==> src/rtl/traffic_phase_timer.sv <==
// Phase sequencer for the traffic-light decoder: per-phase durations in seconds, hold, and
// optional pedestrian walk support built only when TRAFFIC_PED_EN is defined.
module traffic_phase_timer #(
    parameter int unsigned CLK_HZ       = 100000000,
    parameter int unsigned GREEN_S      = 5,
    parameter int unsigned YELLOW_S     = 2,
    parameter int unsigned ALLRED_S     = 1,
    parameter int unsigned PED_S        = 4,
    parameter int unsigned DEBOUNCE_CYC = 1000000
) (
    input  logic       clk,
    input  logic       rst,
    input  logic       ped_btn,
    input  logic       hold,
    output logic [2:0] phase,
    output logic       phase_start,
    output logic [3:0] sec_left,
    output logic       ped_pending,
    output logic       walk
);

    typedef enum logic [2:0] {
        PH_NS_GREEN  = 3'd0,
        PH_NS_YELLOW = 3'd1,
        PH_ALLRED_A  = 3'd2,
        PH_EW_GREEN  = 3'd3,
        PH_EW_YELLOW = 3'd4,
        PH_ALLRED_B  = 3'd5
    } phase_t;

    localparam int unsigned PW = (CLK_HZ > 2) ? $clog2(CLK_HZ) : 1;
    localparam logic [PW-1:0] PS_MAX  = PW'(CLK_HZ - 1);
    localparam logic [3:0] GREEN_D    = 4'(GREEN_S);
    localparam logic [3:0] YELLOW_D   = 4'(YELLOW_S);
    localparam logic [3:0] ALLRED_D   = 4'(ALLRED_S);
    localparam logic [3:0] WALK_D     = 4'(ALLRED_S + PED_S);

    if (CLK_HZ < 2) begin : g_bad_clk
        $error("traffic_phase_timer: CLK_HZ must be at least 2");
    end
    if (GREEN_S < 1 || GREEN_S > 15) begin : g_bad_green
        $error("traffic_phase_timer: GREEN_S must be 1..15");
    end
    if (YELLOW_S < 1 || YELLOW_S > 15) begin : g_bad_yellow
        $error("traffic_phase_timer: YELLOW_S must be 1..15");
    end
    if (ALLRED_S < 1 || ALLRED_S > 15) begin : g_bad_allred
        $error("traffic_phase_timer: ALLRED_S must be 1..15");
    end
    if (ALLRED_S + PED_S < 1 || ALLRED_S + PED_S > 15) begin : g_bad_walk
        $error("traffic_phase_timer: ALLRED_S+PED_S must be 1..15");
    end
    if (DEBOUNCE_CYC < 1) begin : g_bad_debounce
        $error("traffic_phase_timer: DEBOUNCE_CYC must be at least 1");
    end

    phase_t        state;
    phase_t        next_state;
    logic [3:0]    sec_q;
    logic [3:0]    next_dur;
    logic          next_walk;
    logic          start_q;
    logic          walk_q;
    logic          pend_q;
    logic [PW-1:0] pre_cnt;
    logic          tick;
    logic          is_green;
    logic          advance;

`ifdef TRAFFIC_PED_EN
    localparam int unsigned DW = $clog2(DEBOUNCE_CYC + 1);
    localparam logic [DW-1:0] DB_MAX  = DW'(DEBOUNCE_CYC);
    localparam logic [DW-1:0] DB_LAST = DW'(DEBOUNCE_CYC - 1);

    logic [1:0]    sync;
    logic [DW-1:0] db_cnt;
    logic          press;

    // Counter saturates at DB_MAX so a held button yields exactly one press.
    always_ff @(posedge clk) begin
        if (rst) begin
            sync   <= '0;
            db_cnt <= '0;
            press  <= 1'b0;
        end else begin
            sync  <= {sync[0], ped_btn};
            press <= sync[1] && (db_cnt == DB_LAST);
            if (!sync[1]) begin
                db_cnt <= '0;
            end else if (db_cnt != DB_MAX) begin
                db_cnt <= db_cnt + DW'(1);
            end
        end
    end

    // A request is only consumed when a walk phase ends; a new press in that cycle wins.
    always_ff @(posedge clk) begin
        if (rst) begin
            pend_q <= 1'b0;
        end else if (press) begin
            pend_q <= 1'b1;
        end else if (advance && walk_q) begin
            pend_q <= 1'b0;
        end
    end
`else
    logic unused_ped_btn;
    assign unused_ped_btn = ped_btn;
    assign pend_q         = 1'b0;
`endif

    assign tick     = !hold && (pre_cnt == PS_MAX);
    assign is_green = (state == PH_NS_GREEN) || (state == PH_EW_GREEN);
    assign advance  = tick && ((sec_q == 4'd1) || (pend_q && is_green));

    always_comb begin
        next_state = PH_NS_GREEN;
        next_dur   = GREEN_D;
        next_walk  = 1'b0;
        case (state)
            PH_NS_GREEN:  begin next_state = PH_NS_YELLOW; next_dur = YELLOW_D; end
            PH_NS_YELLOW: begin next_state = PH_ALLRED_A;  next_dur = ALLRED_D; next_walk = pend_q; end
            PH_ALLRED_A:  begin next_state = PH_EW_GREEN;  next_dur = GREEN_D;  end
            PH_EW_GREEN:  begin next_state = PH_EW_YELLOW; next_dur = YELLOW_D; end
            PH_EW_YELLOW: begin next_state = PH_ALLRED_B;  next_dur = ALLRED_D; next_walk = pend_q; end
            PH_ALLRED_B:  begin next_state = PH_NS_GREEN;  next_dur = GREEN_D;  end
            default:      begin next_state = PH_NS_GREEN;  next_dur = GREEN_D;  end
        endcase
        if (next_walk) begin
            next_dur = WALK_D;
        end
    end

    always_ff @(posedge clk) begin
        if (rst) begin
            state   <= PH_NS_GREEN;
            sec_q   <= GREEN_D;
            start_q <= 1'b0;
            walk_q  <= 1'b0;
            pre_cnt <= '0;
        end else begin
            start_q <= 1'b0;
            if (!hold) begin
                pre_cnt <= (pre_cnt == PS_MAX) ? '0 : pre_cnt + PW'(1);
            end
            if (advance) begin
                state   <= next_state;
                sec_q   <= next_dur;
                start_q <= 1'b1;
                walk_q  <= next_walk;
            end else if (tick) begin
                sec_q <= sec_q - 4'd1;
            end
        end
    end

    assign phase       = state;
    assign phase_start = start_q;
    assign sec_left    = sec_q;
    assign ped_pending = pend_q;
    assign walk        = walk_q;

endmodule

==> config.mk <==
export PLATFORM = ihp-sg13g2
export DESIGN_NAME = traffic_phase_timer
export DESIGN_NICKNAME = d
export VERILOG_FILES = /design/src/rtl/traffic_phase_timer.sv
export SDC_FILE = /design/constraint.sdc
export NUM_CORES = 1
export LEC_CHECK = 0
export ABC_CLOCK_PERIOD_IN_PS = 1900
export BUFFER_PORTS_ARGS = -buffer_cell sg13g2_buf_2
export CORE_ASPECT_RATIO = 1.5
export CORE_MARGIN = 24
export CORE_UTILIZATION = 35
export CTS_CLUSTER_SIZE = 4
export DETAILED_ROUTE_END_ITERATION = 12
export PLACE_DENSITY_LB_ADDON = 0.2
export SYNTH_ARGS = -nofsm -noshare
export SYNTH_HDL_FRONTEND = slang
export SYNTH_SLANG_ARGS = --single-unit
==> constraint.sdc <==
create_clock -name clk -period 1.9 [get_ports clk]
set_input_delay 0.57 -clock clk [delete_from_list [all_inputs] [get_ports clk]]
set_output_delay 0.57 -clock clk [all_outputs]
set_load 0.02 [all_outputs]
; Word-level counts from Yosys, hierarchy flattened
; Index checks and enable logic that the tools add are counted.
[word_totals]
inputBits = 4
reg_bits = 35
output_inout_bits = 10
wordCells = 25
[op_classes]
n_eq_ne = 6
add_sub_neg = 2
mux = 6
reduce_logical = 7
[ops]
columns = cell, n
row1 = adder 27 x 1 -> 27 bit (second input constant), 1
row2 = == test 27 bit (second input constant), 1
row3 = 2-to-1 mux 27 bit, 1
row4 = case mux 3 bit (5 select lines), 1
row5 = 2-to-1 mux 4 bit, 2
row6 = == test 3 x 2 -> 1 bit (second input constant), 2
row7 = case mux 3 bit (2 select lines), 1
row8 = == test 4 x 1 -> 1 bit (second input constant), 1
row9 = OR reduction 2 bit, 2
row10 = subtractor 4 x 1 -> 4 bit (second input constant), 1
row11 = == test 3 x 1 -> 1 bit (second input constant), 1
row12 = == test 3 bit (second input constant), 1
row13 = zero test 3 bit, 1
row14 = logical AND 1 bit, 2
row15 = nonzero test 2 bit, 1
row16 = zero test 1 bit, 1
row17 = 2-to-1 mux 1 bit, 1

; Depth between registers and ports, before layout
[depth]
depth_word = 4
mapped_depth = 7
mapped_depth_nobuf = 5

; Least setup slack after synthesis
; OpenSTA, ideal clock, no wires.
[synth_path]
path_kind = input to register
start = in hold
end = reg pre_cnt[12]
required_ns = 1.778
path_buffers = 1
path_slack_ns = 0.345
arrival_time_ns = 1.433
setup_ns = 0.122
cell_stages = 6
cell_sequence = nand3b_1 > buf_2 > nor4_1 > nand4_1 > xor2_1 > nor2_1
[synth_rtl]
columns = element, line
row1 = "start, declared", 14  ; input logic hold,
row2 = "end signal, assigned", 144  ; pre_cnt <= (pre_cnt == PS_MAX) ? '0 : pre_cnt + PW'(1);
row3 = "end, declared", 65  ; logic [PW-1:0] pre_cnt;

==> out/summary.md <==
The flow ran to the end, and the final reports show no timing, DRC or antenna violations. The run gives 671 MHz as the maximum clock frequency. VDD sags by at most 2.38 mV.

The tools report the startpoint type of the worst setup path as an input port. The number of nets with antenna violations after detailed routing is 0, and the number of warnings reported in the yosys synthesis log is 1. The worst path arrival time was 1600 ps. The placement row count was 31. The design draws 1.39 mW. Subtracting the final worst setup slack from the clock period gives 1490 ps.

The number of failing setup endpoints in the final timing report is 0, and the gate count after technology mapping is 205. In the routed design, unresolved DRC markers number 0. Synthesis inferred 35 register bits. The worst path uses 78.4% of the clock period. Relative to the synthesized area, the layout overhead comes to 16.4%. sg13g2_dfrbpq_1 is the most common cell in the netlist. The worst path meets setup with 410 ps of slack.

Across all layers, the routed design uses 1493 vias. The number of I/O port buffers came out at 10. Worst hold path class: flop to flop.

The sink count of the clock tree was 35; the number of tap cells added at floorplan was 0. The number of buffers added for setup after CTS is 0. The tools report the master cell of the clock root buffer as sg13g2_buf_4.

For this block, the initial DRC count from the detailed router was 37. 0 antenna diodes ended up in the layout. The logs give 31 for the count of different cell masters after synthesis and 0 for the initial antenna violation count. Measured against its own limit, the worst slew margin works out to 88.3%.

The slew at the pin closest to its max-slew limit is 294 ps. The longest clock path from root to sink contains 2 buffers. The ratio of cells with drive above 1 in the final layout is 10.0%. OpenSTA, run right after detailed placement, puts the worst setup slack at 171 ps. The starting density of the core is 36.2%, and the global route total overflow is 0. Summed over all nets, the switching power comes to 0.206 mW. After routing the design area is 0.00398 mm2.

The placed cell area came out at 0.00382 mm2. By area the synthesized netlist is led by sg13g2_dfrbpq_1 50%, sg13g2_nor2_1 6.8%, sg13g2_xor2_1 5.9%. STA classifies the critical path endpoint as a flop. The worst-case hold slack was 328 ps. The run gives 0 as the count of pins over their slew limit.

The ratio of total power to cell area came out at 349 mW/mm2. In this run the horizontal extent of the chip is 129 um. The total negative setup slack is 0 ps, and the required time of the critical path is 2010 ps.

The total leakage power was 352 nW; the total wire length after detailed routing was 5620 um. After detailed routing, the average wire length per cell comes to 20.8 um. Across the run, the number of max-cap violations was 0. Global routing used 3.91% of the available tracks. Setup repair after global routing left no endpoint under its margin.

In the final design database the tool counted 271 nets. Cells fill 42.1% of the core in the end. At the end of routability-driven placement, the weighted congestion stood at 0.454. By count the netlist is led by 35 x sg13g2_dfrbpq_1, 32 x sg13g2_nor2_1, 14 x sg13g2_xor2_1. For the worst-skew pair, the clock arrives at the later sink with an insertion delay of 230 ps. The max-fanout violation count was 0. Once the clock tree was built, the resizer swapped 0 gates to a different size. The CTS clock-pin slew for the worst setup and hold paths was 40 ps. The total internal power was 1.18 mW. The worst setup path category is input port to flop. The CTS H-tree depth was 3.

TritonCTS built the clock tree. Using the TritonRoute via totals, the vias-per-cell ratio works out to 5.53. The cell type with the largest total area after synthesis was sg13g2_dfrbpq_1. Sequential cells burn 71.6% of the power.

Clock share of power: 26.3%. The detailed placer's ending HPWL is 4070 um, and the switching power share of the total is 14.8%. The core outline area is 0.00945 mm2. Along the worst path, the maximum fanout reaches 5.

The combinational share of power came out at 2.0%. The number of hold buffers added after cts was 0. The largest net degree at the start of global routing was 9.

Clock tree synthesis inserted a total of 9 buffers. The share of the Yosys chip area taken by registers is 50.1%. The first-pass GRT wire length was 9010 um; the number of global-route vias before repair was 1413. In this run the cell area of the synthesized design comes to 0.00342 mm2.

The first TritonRoute pass finished after 4 iterations. Die area: 0.0218 mm2. The number of placed cells counting well taps is 256. The vertical die dimension is 169 um. The area share of the largest cell type after synthesis was 50.1%; the count of endpoints failing hold in the final timing report was 0. For this design the top-level I/O count stands at 14. Excluding fillers, the count of instances in the completed layout stands at 270. Across the routed clock network, the largest skew measured is 5.33 ps.

The top flip-flop cell by instance count after synthesis was sg13g2_dfrbpq_1. A synthesized cell averages 16.7 um2.
[flip-flops by register name (all words and copies together), names as in the netlist]
| signal | cells |
|---|---|
| sec_left | 4 |
| phase_start | 1 |
| phase | 3 |
| pre_cnt | 27 |
[worst max-delay path, stage by stage]
cell and delay (ps):
sg13g2_buf_2 70, sg13g2_nand3b_1 170, sg13g2_nor3_2 170, sg13g2_buf_2 150
sg13g2_buf_1 140, sg13g2_nand4_1 150, sg13g2_xor2_1 120, sg13g2_nor2_1 60
[per-layer routing]
layer	wire, um	share of wire [%]	vias up	GRT usage (%)
Metal1	-	-	836	-
Metal2	3410	61	634	11.1
Metal3	2100	37	23	5.18
Metal4	110	2.0	0	0
Metal5	0	0	-	0
[layout by cell type, fill, tap and decap left out, drive strengths merged, types with 6 or more instances in the layout]
cell type	count
nand3	12
dfrbpq	35
tiehi	35
nand4	11
a21oi	9
xnor2	10
nor4	11
inv	10
nor2	32
xor2	14
nand2b	6
o21ai	9
buf	33
nand2	12
nor3	6
[power by group through the flow]
stage | combinational (mW) | clock [mW] | sequential (mW)
6_report | 0.0279 | 0.366 | 0.994
4_1_cts | 0.0272 | 0.384 | 0.993
2_1_floorplan | 0.0205 | 0 | 1.01
5_1_grt | 0.0321 | 0.413 | 0.993
3_3_place_gp | 0.0271 | 0 | 1.01
3_5_place_dp | 0.0269 | 0 | 1.01
[kinds of logic (layout without fill, tap and decap cells)]
kind of cell | after synthesis | count (layout) | share of synthesized area (%)
other | 2 | 37 | 0.424
buffers and inverters | 13 | 43 | 2.60
xor gates and xnor gates | 24 | 24 | 10.2
muxes | 3 | 3 | 1.59
DFF | 35 | 35 | 50.1
AOI/OAI and AO/OA | 20 | 20 | 5.52
and+or+nand+nor | 108 | 108 | 29.5
[worst paths after layout]
check,cells after the start,start,endpoint,slack [ps]
min,2,pre_cnt[22],pre_cnt[22],330
max reg2reg,6,pre_cnt[14],sec_left[3],540
min reg2reg,2,pre_cnt[22],pre_cnt[22],330
max,8,hold,pre_cnt[15],410
[layout make-up]
cell class	instances	area [um2]
Fill cell	593	5470
Clock buffer	9	131
Clock inverter	5	27.2
Tie cell	37	269
Inverter	5	27.2
Multi-Input combinational cell	155	1600
Sequential cell	35	1710
Timing Repair Buffer	24	210
Note: power is estimated with default switching activity, not from simulation.
